File: src/rtl/arf096b256e1r1w0cbbeheaa4acw_wr_arb_pkg.sv
// Shared constants, types and helpers for the 96x256 register-file write arbiter.
package arf096b256e1r1w0cbbeheaa4acw_wr_arb_pkg;

    localparam int DEPTH  = 96;
    localparam int DWIDTH = 256;
    localparam int AWIDTH = $clog2(DEPTH);

    typedef logic [AWIDTH-1:0] addr_t;
    typedef logic [DWIDTH-1:0] data_t;

    localparam addr_t MAX_ADDR = addr_t'(DEPTH - 1);

    // Next round-robin position after index idx among n requesters.
    function automatic int rr_wrap(input int idx, input int n);
        return (idx + 1 >= n) ? 0 : idx + 1;
    endfunction

    function automatic logic addr_in_range(input addr_t a);
        return a <= MAX_ADDR;
    endfunction

endpackage

File: src/rtl/arf096b256e1r1w0cbbeheaa4acw_rr_arb.sv
// NREQ-wide round-robin arbiter: combinational one-hot grant, pointer advances past each winner.
module arf096b256e1r1w0cbbeheaa4acw_rr_arb
    import arf096b256e1r1w0cbbeheaa4acw_wr_arb_pkg::*;
#(
    parameter  int NREQ = 4,
    localparam int PW   = (NREQ > 1) ? $clog2(NREQ) : 1
) (
    input  logic            clk,
    input  logic            rst,
    input  logic [NREQ-1:0] valid,
    output logic [NREQ-1:0] grant,
    output logic [PW-1:0]   grant_idx,
    output logic            grant_any
);

    logic [PW-1:0] ptr_q;
    logic [PW-1:0] ptr_d;
    logic [PW-1:0] cand_idx;
    int            cand;

    always_comb begin
        // NOTE: every output gets a default before any branch so no latch is inferred.
        grant     = '0;
        grant_idx = '0;
        grant_any = 1'b0;
        cand      = 0;
        cand_idx  = '0;
        if (!rst) begin
            for (int k = 0; k < NREQ; k++) begin
                cand = int'(ptr_q) + k;
                if (cand >= NREQ) cand -= NREQ;
                cand_idx = PW'(cand);
                if (!grant_any && valid[cand_idx]) begin
                    grant_any       = 1'b1;
                    grant_idx       = cand_idx;
                    grant[cand_idx] = 1'b1;
                end
            end
        end
        ptr_d = grant_any ? PW'(rr_wrap(int'(grant_idx), NREQ)) : ptr_q;
    end

    // NOTE: state registers use non-blocking assignments so all flops update together.
    always_ff @(posedge clk) begin
        if (rst) ptr_q <= '0;
        else     ptr_q <= ptr_d;
    end

endmodule

File: src/rtl/arf096b256e1r1w0cbbeheaa4acw_wr_arb.sv
// Write-port arbiter, one-deep write staging and fixed-latency read sequencer for a 96x256 1R1W array.
// Optional write-to-read bypass: define ARF096B256E1R1W0CBBEHEAA4ACW_WR_ARB_BYPASS_EN.
module arf096b256e1r1w0cbbeheaa4acw_wr_arb
    import arf096b256e1r1w0cbbeheaa4acw_wr_arb_pkg::*;
#(
    parameter int NREQ = 4
) (
    input  logic                   clk,
    input  logic                   rst,
    input  logic [NREQ-1:0]        req_valid,
    output logic [NREQ-1:0]        req_ready,
    input  logic [NREQ*AWIDTH-1:0] req_addr,
    input  logic [NREQ*DWIDTH-1:0] req_data,
    output logic                   arr_wen,
    output logic [AWIDTH-1:0]      arr_waddr,
    output logic [DWIDTH-1:0]      arr_wdata,
    input  logic                   rd_en,
    input  logic [AWIDTH-1:0]      rd_addr,
    output logic                   arr_ren,
    output logic [AWIDTH-1:0]      arr_raddr,
    input  logic [DWIDTH-1:0]      arr_rd_data,
    output logic                   rd_valid,
    output logic [DWIDTH-1:0]      rd_data,
    output logic                   err_oob
);

    localparam int PW = (NREQ > 1) ? $clog2(NREQ) : 1;

    logic [NREQ-1:0] grant;
    logic [PW-1:0]   grant_idx;
    logic            grant_any;
    addr_t           sel_addr;
    data_t           sel_data;
    logic            wr_ok, wr_oob, rd_in;

    logic  wen_q, wen_d, err_oob_q, err_oob_d;
    logic  rd_valid_q, rd_valid_d, rd_oob_q, rd_oob_d;
    addr_t waddr_q, waddr_d;
    data_t wdata_q, wdata_d;

    arf096b256e1r1w0cbbeheaa4acw_rr_arb #(.NREQ(NREQ)) u_arb (
        .clk       (clk),
        .rst       (rst),
        .valid     (req_valid),
        .grant     (grant),
        .grant_idx (grant_idx),
        .grant_any (grant_any)
    );

    assign req_ready = grant;
    assign arr_ren   = rd_en & rd_in;
    assign arr_raddr = rd_addr;
    assign arr_wen   = wen_q;
    assign arr_waddr = waddr_q;
    assign arr_wdata = wdata_q;
    assign rd_valid  = rd_valid_q;
    assign err_oob   = err_oob_q;

    always_comb begin
        sel_addr   = req_addr[grant_idx*AWIDTH +: AWIDTH];
        sel_data   = req_data[grant_idx*DWIDTH +: DWIDTH];
        wr_ok      = grant_any & addr_in_range(sel_addr);
        wr_oob     = grant_any & ~addr_in_range(sel_addr);
        rd_in      = addr_in_range(rd_addr);
        // Out-of-range writes are accepted but never reach the array; staged address/data hold.
        wen_d      = wr_ok;
        waddr_d    = wr_ok ? sel_addr : waddr_q;
        wdata_d    = wr_ok ? sel_data : wdata_q;
        rd_valid_d = rd_en;
        rd_oob_d   = rd_en & ~rd_in;
        err_oob_d  = wr_oob | rd_oob_d;
    end

    // NOTE: the wide staging/data registers are reset because their reset value is visible on outputs.
    always_ff @(posedge clk) begin
        if (rst) begin
            wen_q      <= 1'b0;
            waddr_q    <= '0;
            wdata_q    <= '0;
            rd_valid_q <= 1'b0;
            rd_oob_q   <= 1'b0;
            err_oob_q  <= 1'b0;
        end else begin
            wen_q      <= wen_d;
            waddr_q    <= waddr_d;
            wdata_q    <= wdata_d;
            rd_valid_q <= rd_valid_d;
            rd_oob_q   <= rd_oob_d;
            err_oob_q  <= err_oob_d;
        end
    end

`ifdef ARF096B256E1R1W0CBBEHEAA4ACW_WR_ARB_BYPASS_EN
    logic  hit_q, hit_d;
    data_t byp_data_q, byp_data_d;

    // A read hitting the currently staged write sees the array's old contents, so capture the new data.
    always_comb begin
        hit_d      = rd_en & wen_q & (rd_addr == waddr_q);
        byp_data_d = hit_d ? wdata_q : byp_data_q;
    end

    always_ff @(posedge clk) begin
        if (rst) begin
            hit_q      <= 1'b0;
            byp_data_q <= '0;
        end else begin
            hit_q      <= hit_d;
            byp_data_q <= byp_data_d;
        end
    end

    always_comb begin
        rd_data = '0;
        if (rd_valid_q && hit_q)          rd_data = byp_data_q;
        else if (rd_valid_q && !rd_oob_q) rd_data = arr_rd_data;
    end
`else
    always_comb begin
        rd_data = '0;
        if (rd_valid_q && !rd_oob_q) rd_data = arr_rd_data;
    end
`endif

endmodule

File: config.mk
export PLATFORM = asap7
export DESIGN_NAME = arf096b256e1r1w0cbbeheaa4acw_wr_arb
export DESIGN_NICKNAME = d
export VERILOG_FILES = /design/src/rtl/arf096b256e1r1w0cbbeheaa4acw_wr_arb_pkg.sv /design/src/rtl/arf096b256e1r1w0cbbeheaa4acw_rr_arb.sv /design/src/rtl/arf096b256e1r1w0cbbeheaa4acw_wr_arb.sv
export SDC_FILE = /design/constraint.sdc
export NUM_CORES = 1
export LEC_CHECK = 0
export BUFFER_PORTS_ARGS = -buffer_cell BUFx2_ASAP7_75t_R
export CORE_AREA = 1 1 62.4 62.6
export CORNER = TC
export CTS_CLUSTER_DIAMETER = 30
export DETAILED_ROUTE_END_ITERATION = 8
export DIE_AREA = 0 0 63.4 63.6
export GPL_TIMING_DRIVEN = 0
export SLEW_MARGIN = 25
export SYNTH_ARGS = -nofsm -noshare
export SYNTH_HDL_FRONTEND = slang
export SYNTH_SLANG_ARGS = --single-unit
File: constraint.sdc
# times in ps, capacitances in fF
create_clock -name clk -period 500 [get_ports clk]
set_input_delay 50 -clock clk [delete_from_list [all_inputs] [get_ports clk]]
set_output_delay 50 -clock clk [all_outputs]
set_load 1 [all_outputs]
==> results of run 1 <==
-- flip-flops by register name (all words and copies together) (netlist names) --
name and cells:
arr_wdata 256, arr_waddr 7, u_arb.ptr_q 2, arr_wen 1, err_oob 1, rd_oob_q 1
rd_valid 1
-- Yosys cell counts (9+ instances only) --
master and instances:
AO221x1 262, BUFx2 362, DFFHQNx1 269, BUFx4f 11, OR4x1 262, AND2x2 528, AND3x1 258, AO21x1 270
BUFx3 9, OA21x2 9, OAI21x1 522, INVx1 274
-- worst paths after layout --
check            startpoint             to  slack [ps]  cells after the start
min reg2reg   arr_wdata[98]  arr_wdata[98]          62                      2
max          u_arb.ptr_q[1]  arr_wdata[23]          11                     13
min           req_data[323]  arr_wdata[67]          13                      4
max reg2reg  u_arb.ptr_q[1]  arr_wdata[23]          11                     13
-- logic make-up after synthesis --
family | count (synthesis) | share of synthesized area, %
compound gates | 1080 | 36.83
xor+xnor | 1 | 0.04688
simple gates | 1063 | 28.32
flops | 269 | 22.93
buf+inv | 658 | 11.88
-- power groups by stage --
| stage | clock network (W) | logic, W | registers, W |
|---|---|---|---|
| 5_1_grt | 0.000788 | 0.00196 | 0.000970 |
| 2_1_floorplan | 0 | 0.000914 | 0.000965 |
| 4_1_cts | 0.000767 | 0.00187 | 0.000962 |
| 3_3_place_gp | 0 | 0.00163 | 0.000982 |
| 3_5_place_dp | 0 | 0.00163 | 0.000984 |
| 6_report | 0.000763 | 0.00188 | 0.000964 |
-- cell type report --
class	instances	share of cell area, %
Sequential cell	269	13.71
Inverter	275	2.104
Clock inverter	10	0.3006
Timing Repair Buffer	2725	34.74
Tap cell	683	3.480
Multi-Input combinational cell	2144	38.97
Clock buffer	28	1.694
Buffer	379	5.003
-- timing repair --
action | in CTS | in global routing
hold buffers | 870 | 0
resized for setup | 13 | 5
setup buffers | 1 | 2
hold endpoints to repair | 255 | 0
pin swaps | 1 | 0
setup endpoints to repair | 45 | 83
-- cell usage in the layout, fill, tap and decap left out, types with 2 or more instances in the layout --
cell | netlist | final
DFFHQNx1 | 269 | 268
BUFx2 | 362 | 3071
BUFx3 | 9 | 18
AND2x2 | 528 | 528
INVx3 | 0 | 3
AO221x1 | 262 | 262
AOI21x1 | 4 | 4
BUFx16f | 0 | 3
OR4x1 | 262 | 262
NOR2x1 | 4 | 4
OR3x1 | 2 | 2
BUFx24 | 0 | 18
NAND2x1 | 4 | 4
OA211x2 | 6 | 6
BUFx10 | 0 | 3
INVx1 | 274 | 274
AO211x2 | 2 | 2
AO21x1 | 270 | 270
OR2x2 | 3 | 3
AND3x1 | 258 | 258
INVx5 | 0 | 2
OAI21x1 | 522 | 522
BUFx6f | 1 | 3
BUFx4f | 11 | 16
OA21x2 | 9 | 9
-- per-layer routing --
metal,up-vias,GRT usage [%]
M7,-,0
M6,8,0.2492
M5,82,8.168
M4,1605,10.63
M3,5934,17.94
M2,25140,18.17
M1,16460,-
-- metrics by stage --
step           setup TNS (ps)  utilization (%)  cells  hold slack [ps]  total power, W
2_1_floorplan               0                -   3071            54.09        0.001879
3_3_place_gp           -14762            13.22   5604            62.41        0.002614
3_5_place_dp            -2119            13.22   5606            62.75        0.002617
4_1_cts                     0            15.22   6511          0.01099        0.003604
5_1_grt                     0            15.22   6513            8.547        0.003717
6_report                    0            15.22   6513            12.70        0.003608
-- tightest hold or removal path: stages --
cell and delay [ps]:
BUFx2 18, AO21x1 21, OAI21x1 15, OAI21x1 9
==> impl_metrics.csv, run 1 <==
group,metric,value,unit
placed_design,dp_hpwl,35.24,mm
worst_setup_path,start_kind,"flop",
cts,clock_sinks,269,
cts,cts_buffers,21,
cts,cts_root_buffer,"BUFx16f",
detailed_routing,wl,38.75,mm
pwr,power_frac_seq,26.7,%
worst_setup_path,required,583,ps
pwr,leakagePower,502.0,nW
worst_setup_path,crit_top_cell,"BUFx2",
sta,worstMarginPinSlew,157.0,ps
floorplan,start_util,9.100,%
detailed_routing,vias_per_cell,7.559,
sta,grt_setup_unrepaired,"no",
global_route,grt_pass1_wl,46.19,mm
cts,cts_tree,"done",
final_layout,nNetsFinal,7137,
final_layout,diodes,0,
sta,fin_crit_sh,97.73,%
detailed_routing,wl_m4,8.340,mm
worst_setup_path,crit_fanout,10,
placed_design,io_buffers,1850,
worst_setup_path,crit_type,"flop to flop",
final_layout,drive_above_1_share,63.38,%
final_layout,fillCellCount,15500,
pwr,p_comb_share,52.1,%
placed_design,routabilityCongestion,0.7249,
sta,hold_violations,0,
pwr,ir_drop,2.932,mV
synthesis,synth_ff_type,"DFFHQNx1",
global_route,grt_usage,10.92,%
sta,setup_viol,0,
sta,fin_crit,488.6,ps
global_route,grt_start_max_net_pins,21,
synthesis,synth-seq-area-share,22.93,%
sta,skew,10.01,ps
detailed_routing,ant_nets,0,
placed_design,post_dp_cell_area,497.2,um^2
floorplan,die_y,63.60,um
synthesis,netlist_instances,3071,
worst_setup_path,path_cells,"INVx2 > OR3x1 > OA211x2 > BUFx2 > NOR2x2 > AOI211x1 > BUFx6f > BUFx4f > BUFx2 > BUFx2 > OR4x1 > OAI21x1 > BUFx2",
detailed_routing,num_vias,49230,
detailed_routing,drt-pass1-iter-count,7,
global_route,grt_pass1_vias,42240,
worst_setup_path,cpMaxStageDelayCell,"DFFHQNx2",
synthesis,syn_nets,4393,
synthesis,syn_area_per_cell,0.1114,um^2
detailed_routing,top_layer,"M7",
worst_setup_path,cp.arrival,571,ps
cts,insertion_delay,93,ps
sta,setup_ws,11.37,ps
final_layout,multi_input_area,223.0,um^2
sta,slew_violations,0,
final_layout,regArea,78.46,um^2
pwr,p_switching,0.001407,W
detailed_routing,wl_per_cell,5.950,um
floorplan,coreArea,3760,um^2
worst_setup_path,crit_family,"buffers and inverters",
synthesis,postSynth.asyncResetShare,0,%
global_route,grt_overflow,0,
synthesis,yosysTopAreaCellShare,22.93,%
worst_setup_path,end_kind,"flop",
pwr,clock_power_share,21.1,%
synthesis,yosysUniqueCellTypes,29,
sta,slew_headroom,50.95,%
floorplan,dieArea,4032,um^2
pwr,power_density,6303,nW/um^2
pwr,switching_share,38.99,%
worst_setup_path,critPathBufInv,7,
final_layout,stdcell_area,572.4,um^2
synthesis,synth-seq-cells,269,
cts,cts_max_level,1,
detailed_routing,drc,0,
detailed_routing,initialDrtViolationCount,1259,
synthesis,yosys_warnings,1,
synthesis,ys_top_cells_by_area,"DFFHQNx1, OAI21x1, AND2x2",
floorplan,rows,227,
synthesis,netlist_area,342.1,um^2
floorplan,dieWidth,63.40,um
sta,max_clock_freq,2047,MHz
cts,cts_max_path_buffers,3,
detailed_routing,m2_length,10.58,mm
floorplan,io_pins,1856,
pwr,internal_power,0.002200,W
run_status,status,"finished clean",
worst_setup_path,critPathMaxStageDelay,69,ps
min_path,hold_path_class,"input port to flop",
detailed_routing,wl_m3,14.66,mm
synthesis,yosysTopAreaCell,"DFFHQNx1",
job,cap_violations,0,
cts,clk_pin_slew_worst_paths,15,ps
final_layout,syn_to_final_growth,67.30,%
placed_design,pre_cts_ws,-40.77,ps
(Power assumes the default switching activity.)
==> run 2, diff against run 1 <==
- CORE_AREA: 1 1 62.4 62.6 -> 1 1 62.9 63.1
- DIE_AREA: 0 0 63.4 63.6 -> 0 0 63.9 64.1
- SYNTH_HIERARCHICAL: unset -> 1
- SYNTH_MINIMUM_KEEP_SIZE: unset -> 0
==> impl_metrics.csv, run 2 <==
group,metric,value,unit
sta,slew_violations,0,
global_route,grt_usage,11.56,%
detailed_routing,wl,41.54,mm
detailed_routing,vias_per_cell,7.313,
job,cap_violations,0,
cts,cts_max_level,1,
synthesis,synth-seq-cells,269,
final_layout,regArea,78.44,um^2
sta,whs,19.14,ps
final_layout,multi_input_area,232.8,um^2
synthesis,yosysTopAreaCell,"DFFHQNx1",
cts,insertion_delay,96,ps
synthesis,synth_ff_type,"DFFHQNx1",
sta,setup_ws,10.30,ps
synthesis,ys_top_cells_by_area,"DFFHQNx1, OA211x2, NAND2x1",
worst_setup_path,crit_fanout,10,
worst_setup_path,r2r_slack,10,ps
detailed_routing,wl_m4,7.946,mm
placed_design,post_dp_cell_area,532.5,um^2
placed_design,dp_hpwl,37.82,mm
floorplan,coreArea,3823,um^2
sta,grt_setup_unrepaired,"yes",
cts,cts_max_path_buffers,3,
sta,max_clock_freq,2042,MHz
detailed_routing,wl_m3,16.58,mm
sta,worstMarginPinSlew,136.5,ps
worst_setup_path,cp.arrival,573,ps
detailed_routing,wl_per_cell,5.923,um
sta,hold_violations,0,
placed_design,dp.cells,6384,
cts,clock_sinks,269,
sta,skew,19.15,ps
global_route,grt_start_max_net_pins,21,
worst_setup_path,timing.rr.end,"arr_wdata[30]",
final_layout,post-route-util,15.51,%
synthesis,yosysUniqueCellTypes,30,
final_layout,diodes,0,
synthesis,synth-seq-area-share,20.77,%
min_path,whs_path_depth,5,
floorplan,die_y,64.10,um
final_layout,drive_above_1_share,58.02,%
floorplan,rows,229,
placed_design,io_buffers,1850,
synthesis,netlist_area,377.6,um^2
worst_setup_path,r2r.worst_path.cells,14,
synthesis,syn_nets,5167,
cts,cts_root_buffer,"BUFx16f",
sta,fin_crit_sh,97.94,%
sta,slew_headroom,57.34,%
global_route,grt_pass1_wl,49.38,mm
min_path,worstHoldEndpoint,"arr_wdata[193]",
synthesis,syn_area_per_cell,0.09820,um^2
synthesis,yosysTopAreaCellShare,20.77,%
worst_setup_path,crit_type,"flop to flop",
global_route,grt_pass1_vias,43620,
worst_setup_path,required,584,ps
synthesis,netlist_top_cells_count,"INVx1, OA211x2, NAND2x1, BUFx2, DFFHQNx1",
pwr,power_density,5716,nW/um^2
sta,setup_viol,0,
synthesis,postSynth.asyncResetShare,0,%
worst_setup_path,end_kind,"flop",
final_layout,stdcell_count,7014,
final_layout,stdcell_area,593.1,um^2
final_layout,largest_reg_flops,256,
detailed_routing,drt-pass1-iter-count,6,
final_layout,layout_commonest_cell,"BUFx2",
placed_design,routabilityCongestion,0.8168,
detailed_routing,ant_nets,0,
final_layout,fillCellCount,16220,
final_layout,syn_to_final_growth,57.07,%
pwr,leakagePower,565.9,nW
placed_design,pre_cts_ws,-107.4,ps
detailed_routing,num_vias,51290,
floorplan,dieWidth,63.90,um
cts,cts_buffers,21,
run_status,status,"finished clean",
cts,cts_tree,"done",
floorplan,io_pins,1856,
worst_setup_path,start_kind,"flop",
final_layout,final_cell_mix,"BUFx2, INVx1, OA211x2",
synthesis,synth.most_common_cell,"INVx1",
sta,fin_crit,489.7,ps
final_layout,nNetsFinal,7632,
detailed_routing,drc,0,
detailed_routing,initialDrtViolationCount,1083,
synthesis,yosys_warnings,33,
worst_setup_path,reg2reg_from,"u_arb/ptr_q[1]",
synthesis,netlist_instances,3845,
cts,clk_pin_slew_worst_paths,17,ps
global_route,grt_overflow,0,
min_path,min-delay-start,"req_data[449]",
detailed_routing,m2_length,11.12,mm
pwr,ir_drop,3.053,mV
floorplan,start_util,9.877,%
floorplan,dieArea,4096,um^2
min_path,hold_path_class,"input port to flop",
-- run 2: changes by cell type after synthesis, moves of 9 or more --
cell and change:
AND2x2 -524, AO221x1 -262, BUFx12f +9, BUFx2 -11, BUFx6f +11, INVx1 +529, NAND2x1 +523, OA211x2 +522
OAI21x1 -259, OR2x2 +259, OR3x1 +259, OR4x1 -260
-- run 2: worst max-delay path: stages, from the launching register on --
cell and delay [ps]:
DFFHQNx1 65, AND2x2 30, AO21x1 21, AO221x2 38, NOR2x2 19, INVx2 15
BUFx12f 20, OA211x2 50, OR4x1 47, BUFx6f 27, BUFx3 33, BUFx3 36
AO21x1 28, OAI21x1 9, BUFx2 20
-- run 2: where the power goes --
part / switching [W] / internal (W) / leakage, nW
sequential: 0.0000512 / 0.000783 / 60.3
combinational: 0.000913 / 0.000865 / 488
clock: 0.000317 / 0.000460 / 17.7
-- run 2: timing repair --
action                                 4_1_cts  5_1_grt
cloned                                       4        3
gates resized for setup                     71       59
setup endpoints to repair                  263      243
hold buffers                               567        0
pin swaps                                    5        5
endpoints found under the hold margin      177        0
setup buffers                               13        6
-- run 2: how the worst max path moves through the flow --
stage	from	end	slack [ps]	cells past startpoint
2_1_floorplan	u_arb/ptr_q[1]	arr_wdata[161]	72	13
3_3_place_gp	req_valid[1]	arr_wdata[62]	-107	13
3_5_place_dp	req_valid[1]	arr_wdata[62]	-107	13
4_1_cts	u_arb/ptr_q[1]	arr_wdata[157]	0.4	14
5_1_grt	u_arb/ptr_q[1]	arr_wdata[142]	-10	13
6_report	u_arb/ptr_q[1]	arr_wdata[30]	10	14
-- run 2: area by class of cell --
cell class,instances,area share [%]
inverters,804,5.934
clock buffers,28,1.674
plain buffers,383,5.866
repair buffers,2443,30.35
clock inverters,10,0.3196
multi-input cells,2388,39.24
flip-flops and latches,269,13.23
well taps,689,3.388
-- run 2: kinds of logic (layout without fill, tap and decap cells) --
logic type             Yosys count  count (layout)  share of synthesized area [%]
buffers and inverters         1188            3668                          17.58
AND/OR/NAND/NOR               1321            1321                          30.66
flip-flops                     269             269                          20.77
AO/OA/AOI/OAI                 1066            1066                          30.93
XOR/XNOR                         1               1                        0.04634
-- run 2: layer usage --
| metal | vias up | track usage [%] | part of all wire [%] |
|---|---|---|---|
| M1 | 17420 | - | - |
| M6 | 14 | 0.2165 | 0.27 |
| M3 | 5786 | 20.04 | 40 |
| M7 | - | 0.2346 | 0.24 |
| M5 | 80 | 9.203 | 14 |
| M4 | 1566 | 9.948 | 19 |
| M2 | 26430 | 18.57 | 27 |
-- run 2: through the flow --
step / total power (W) / setup TNS (ps)
global placement: 0.002425 / -12819
global route: 0.003486 / -397.8
CTS: 0.003364 / 0
detailed placement: 0.002428 / -13003
finish: 0.003390 / 0
floorplan: 0.001783 / 0
==> run 3, diff against run 2 <==
- ABC_AREA: unset -> 1
- CORE_AREA: 1 1 62.9 63.1 -> 1 1 62.4 62.6
- DIE_AREA: 0 0 63.9 64.1 -> 0 0 63.4 63.6
==> impl_metrics.csv, run 3 <==
group,metric,value,unit
worst_setup_path,end_kind,"flop",
detailed_routing,num_vias,53690,
sta,setup_viol,254,
cts,cts_tree,"done",
synthesis,netlist_top_cells_count,"OAI21x1, NOR2x1, BUFx2, INVx1, AOI21x1",
run_status,status,"finished with violations",
cts,insertion_delay,93,ps
synthesis,ys_top_cells_by_area,"OAI21x1, DFFHQNx1, NOR2x1",
cts,cts_buffers,21,
sta,tns,-6931,ps
global_route,grt_overflow,0,
sta,hold_violations,0,
sta,slew_violations,0,
final_layout,syn_to_final_growth,75.42,%
global_route,grt_usage,11.18,%
cts,cts_max_level,1,
placed_design,dp_hpwl,34.72,mm
final_layout,stdcell_area,704.5,um^2
min_path,whs_path_depth,5,
cts,clk_pin_slew_worst_paths,16,ps
sta,whs,8.256,ps
detailed_routing,wl,39.59,mm
floorplan,coreArea,3760,um^2
floorplan,die_y,63.60,um
worst_setup_path,cp.arrival,627,ps
min_path,worstHoldEndpoint,"arr_wdata[125]",
pwr,power_density,14460,nW/um^2
synthesis,synth_ff_type,"DFFHQNx1",
synthesis,yosysTopAreaCell,"OAI21x1",
global_route,grt_start_max_net_pins,23,
detailed_routing,ant_nets,0,
sta,slew_headroom,60.83,%
detailed_routing,initialDrtViolationCount,753,
sta,grt_setup_unrepaired,"yes",
global_route,grt_pass1_wl,48.10,mm
detailed_routing,m2_length,12.94,mm
cts,cts_root_buffer,"BUFx16f",
sta,fin_crit,546.1,ps
run_status,violations,"negative setup slack",
synthesis,postSynth.asyncResetShare,0,%
worst_setup_path,timing.rr.end,"arr_wdata[22]",
detailed_routing,vias_per_cell,7.356,
pwr,leakagePower,640.4,nW
floorplan,dieArea,4032,um^2
sta,max_clock_freq,1831,MHz
final_layout,final_cell_mix,"BUFx2, OAI21x1, NOR2x1",
cts,clock_sinks,269,
detailed_routing,wl_m4,6.168,mm
final_layout,drive_above_1_share,55.94,%
synthesis,syn_nets,4713,
worst_setup_path,reg2reg_from,"u_arb/ptr_q[0]",
synthesis,netlist_instances,3391,
floorplan,start_util,10.68,%
min_path,min-delay-start,"req_data[637]",
final_layout,diodes,0,
final_layout,largest_reg_flops,256,
final_layout,fillCellCount,15110,
synthesis,yosysTopAreaCellShare,23.21,%
placed_design,routabilityCongestion,0.8132,
worst_setup_path,start_kind,"flop",
job,cap_violations,0,
sta,fin_crit_sh,109.2,%
worst_setup_path,r2r_slack,-46,ps
sta,setup_ws,-46.10,ps
min_path,hold_path_class,"input port to flop",
detailed_routing,drt-pass1-iter-count,6,
pwr,ir_drop,4.836,mV
synthesis,yosys_warnings,33,
synthesis,netlist_area,401.6,um^2
floorplan,rows,227,
worst_setup_path,crit_fanout,7,
placed_design,post_dp_cell_area,556.4,um^2
pwr,power,0.01019,W
placed_design,io_buffers,1850,
floorplan,io_pins,1856,
synthesis,yosysUniqueCellTypes,27,
synthesis,synth.most_common_cell,"OAI21x1",
detailed_routing,wl_m3,16.04,mm
sta,skew,16.53,ps
global_route,grt_pass1_vias,46510,
synthesis,synth-seq-cells,269,
floorplan,dieWidth,63.40,um
worst_setup_path,r2r.worst_path.cells,21,
final_layout,layout_commonest_cell,"BUFx2",
worst_setup_path,required,581,ps
detailed_routing,drc,0,
sta,worstMarginPinSlew,125.4,ps
synthesis,synth-seq-area-share,19.53,%
worst_setup_path,crit_type,"flop to flop",
synthesis,syn_area_per_cell,0.1184,um^2
cts,cts_max_path_buffers,3,
final_layout,nNetsFinal,7923,
detailed_routing,wl_per_cell,5.424,um
==> run 3: cell count changes in the layout (fill, tap and decap cells not counted), sizes merged, moves of 262 or more <==
cell | before | now
NAND3 | 0 | 263
NOR2 | 1 | 543
OR2 | 262 | 0
OAI21 | 263 | 799
AOI21 | 1 | 278
BUF | 2854 | 3601
AO21 | 265 | 1
OA211 | 528 | 0
NAND2 | 527 | 25
INV | 811 | 297
==> run 3: area by class of cell <==
cell class	instances	area, um^2	share of cell area, %
multi-input combinational	2444	288.4	40.94
timing repair buffer	3199	245.0	34.78
sequential	269	78.44	11.13
buffer	375	46.41	6.587
tap	683	19.92	2.827
inverter	291	12.89	1.829
clock buffer	27	10.86	1.542
clock inverter	11	2.552	0.3622
==> run 3: worst max path at each step <==
stage	slack, ps	from	to	cells after the start
floorplan	40	u_arb/ptr_q[0]	arr_wdata[119]	17
detailed placement	-160	u_arb/ptr_q[0]	arr_wdata[135]	17
global route	-63	u_arb/ptr_q[0]	arr_wdata[173]	20
global placement	-157	u_arb/ptr_q[0]	arr_wdata[135]	17
finish	-46	u_arb/ptr_q[0]	arr_wdata[22]	21
CTS	-34	u_arb/ptr_q[0]	arr_wdata[135]	16
==> run 3: power by group <==
group	switching [W]	total [W]	internal [W]
clock	0.000330	0.000840	0.000511
combinational	0.00502	0.00799	0.00297
sequential	0.0000917	0.00135	0.00126
==> run 3: cell families after synthesis <==
| group | share of synthesized area [%] |
|---|---|
| xor+xnor | 0.07987 |
| flops | 19.53 |
| buf+inv | 10.69 |
| simple gates | 28.70 |
| compound gates | 41.00 |
==> run 3: what timing repair did <==
action,in CTS,in global routing
hold buffers,1212,0
endpoints found under the hold margin,249,0
gates cloned,27,15
gates resized for setup,559,218
setup endpoints to repair,264,264
setup buffers,69,39
pin swaps,134,124
==> run 3: critical path, stage by stage, from the launching register on <==
cell      delay, ps
DFFHQNx1         72
BUFx6f           31
NOR2x1           19
NOR2x1           25
NOR2x2           19
OAI21x1          24
NOR2x1           22
AOI21x1          24
NOR2x1           20
BUFx6f           23
INVx4             9
BUFx12f          17
BUFx6f           16
AOI21x1           8
NAND2x1          21
AOI21x1          22
BUFx10           32
BUFx12f          22
BUFx12f          19
BUFx12f          32
OAI21x1          15
AOI21x1          13
==> run 3: metrics by stage <==
| stage | std cells | util [%] | worst slack (ps) |
|---|---|---|---|
| floorplan | 3391 | - | 40.28 |
| global placement | 5924 | 14.80 | -157.3 |
| detailed placement | 5924 | 14.80 | -159.9 |
| CTS | 7266 | 18.37 | -34.27 |
| global route | 7299 | 18.74 | -63.23 |
| finish | 7299 | 18.74 | -46.10 |
==> run 3: routing by layer <==
layer	part of all wire, %	GRT usage, %
M5	10	6.380
M3	41	19.63
M2	33	21.92
M7	0.91	0.8696
M6	0.21	0.1869
M4	16	6.999
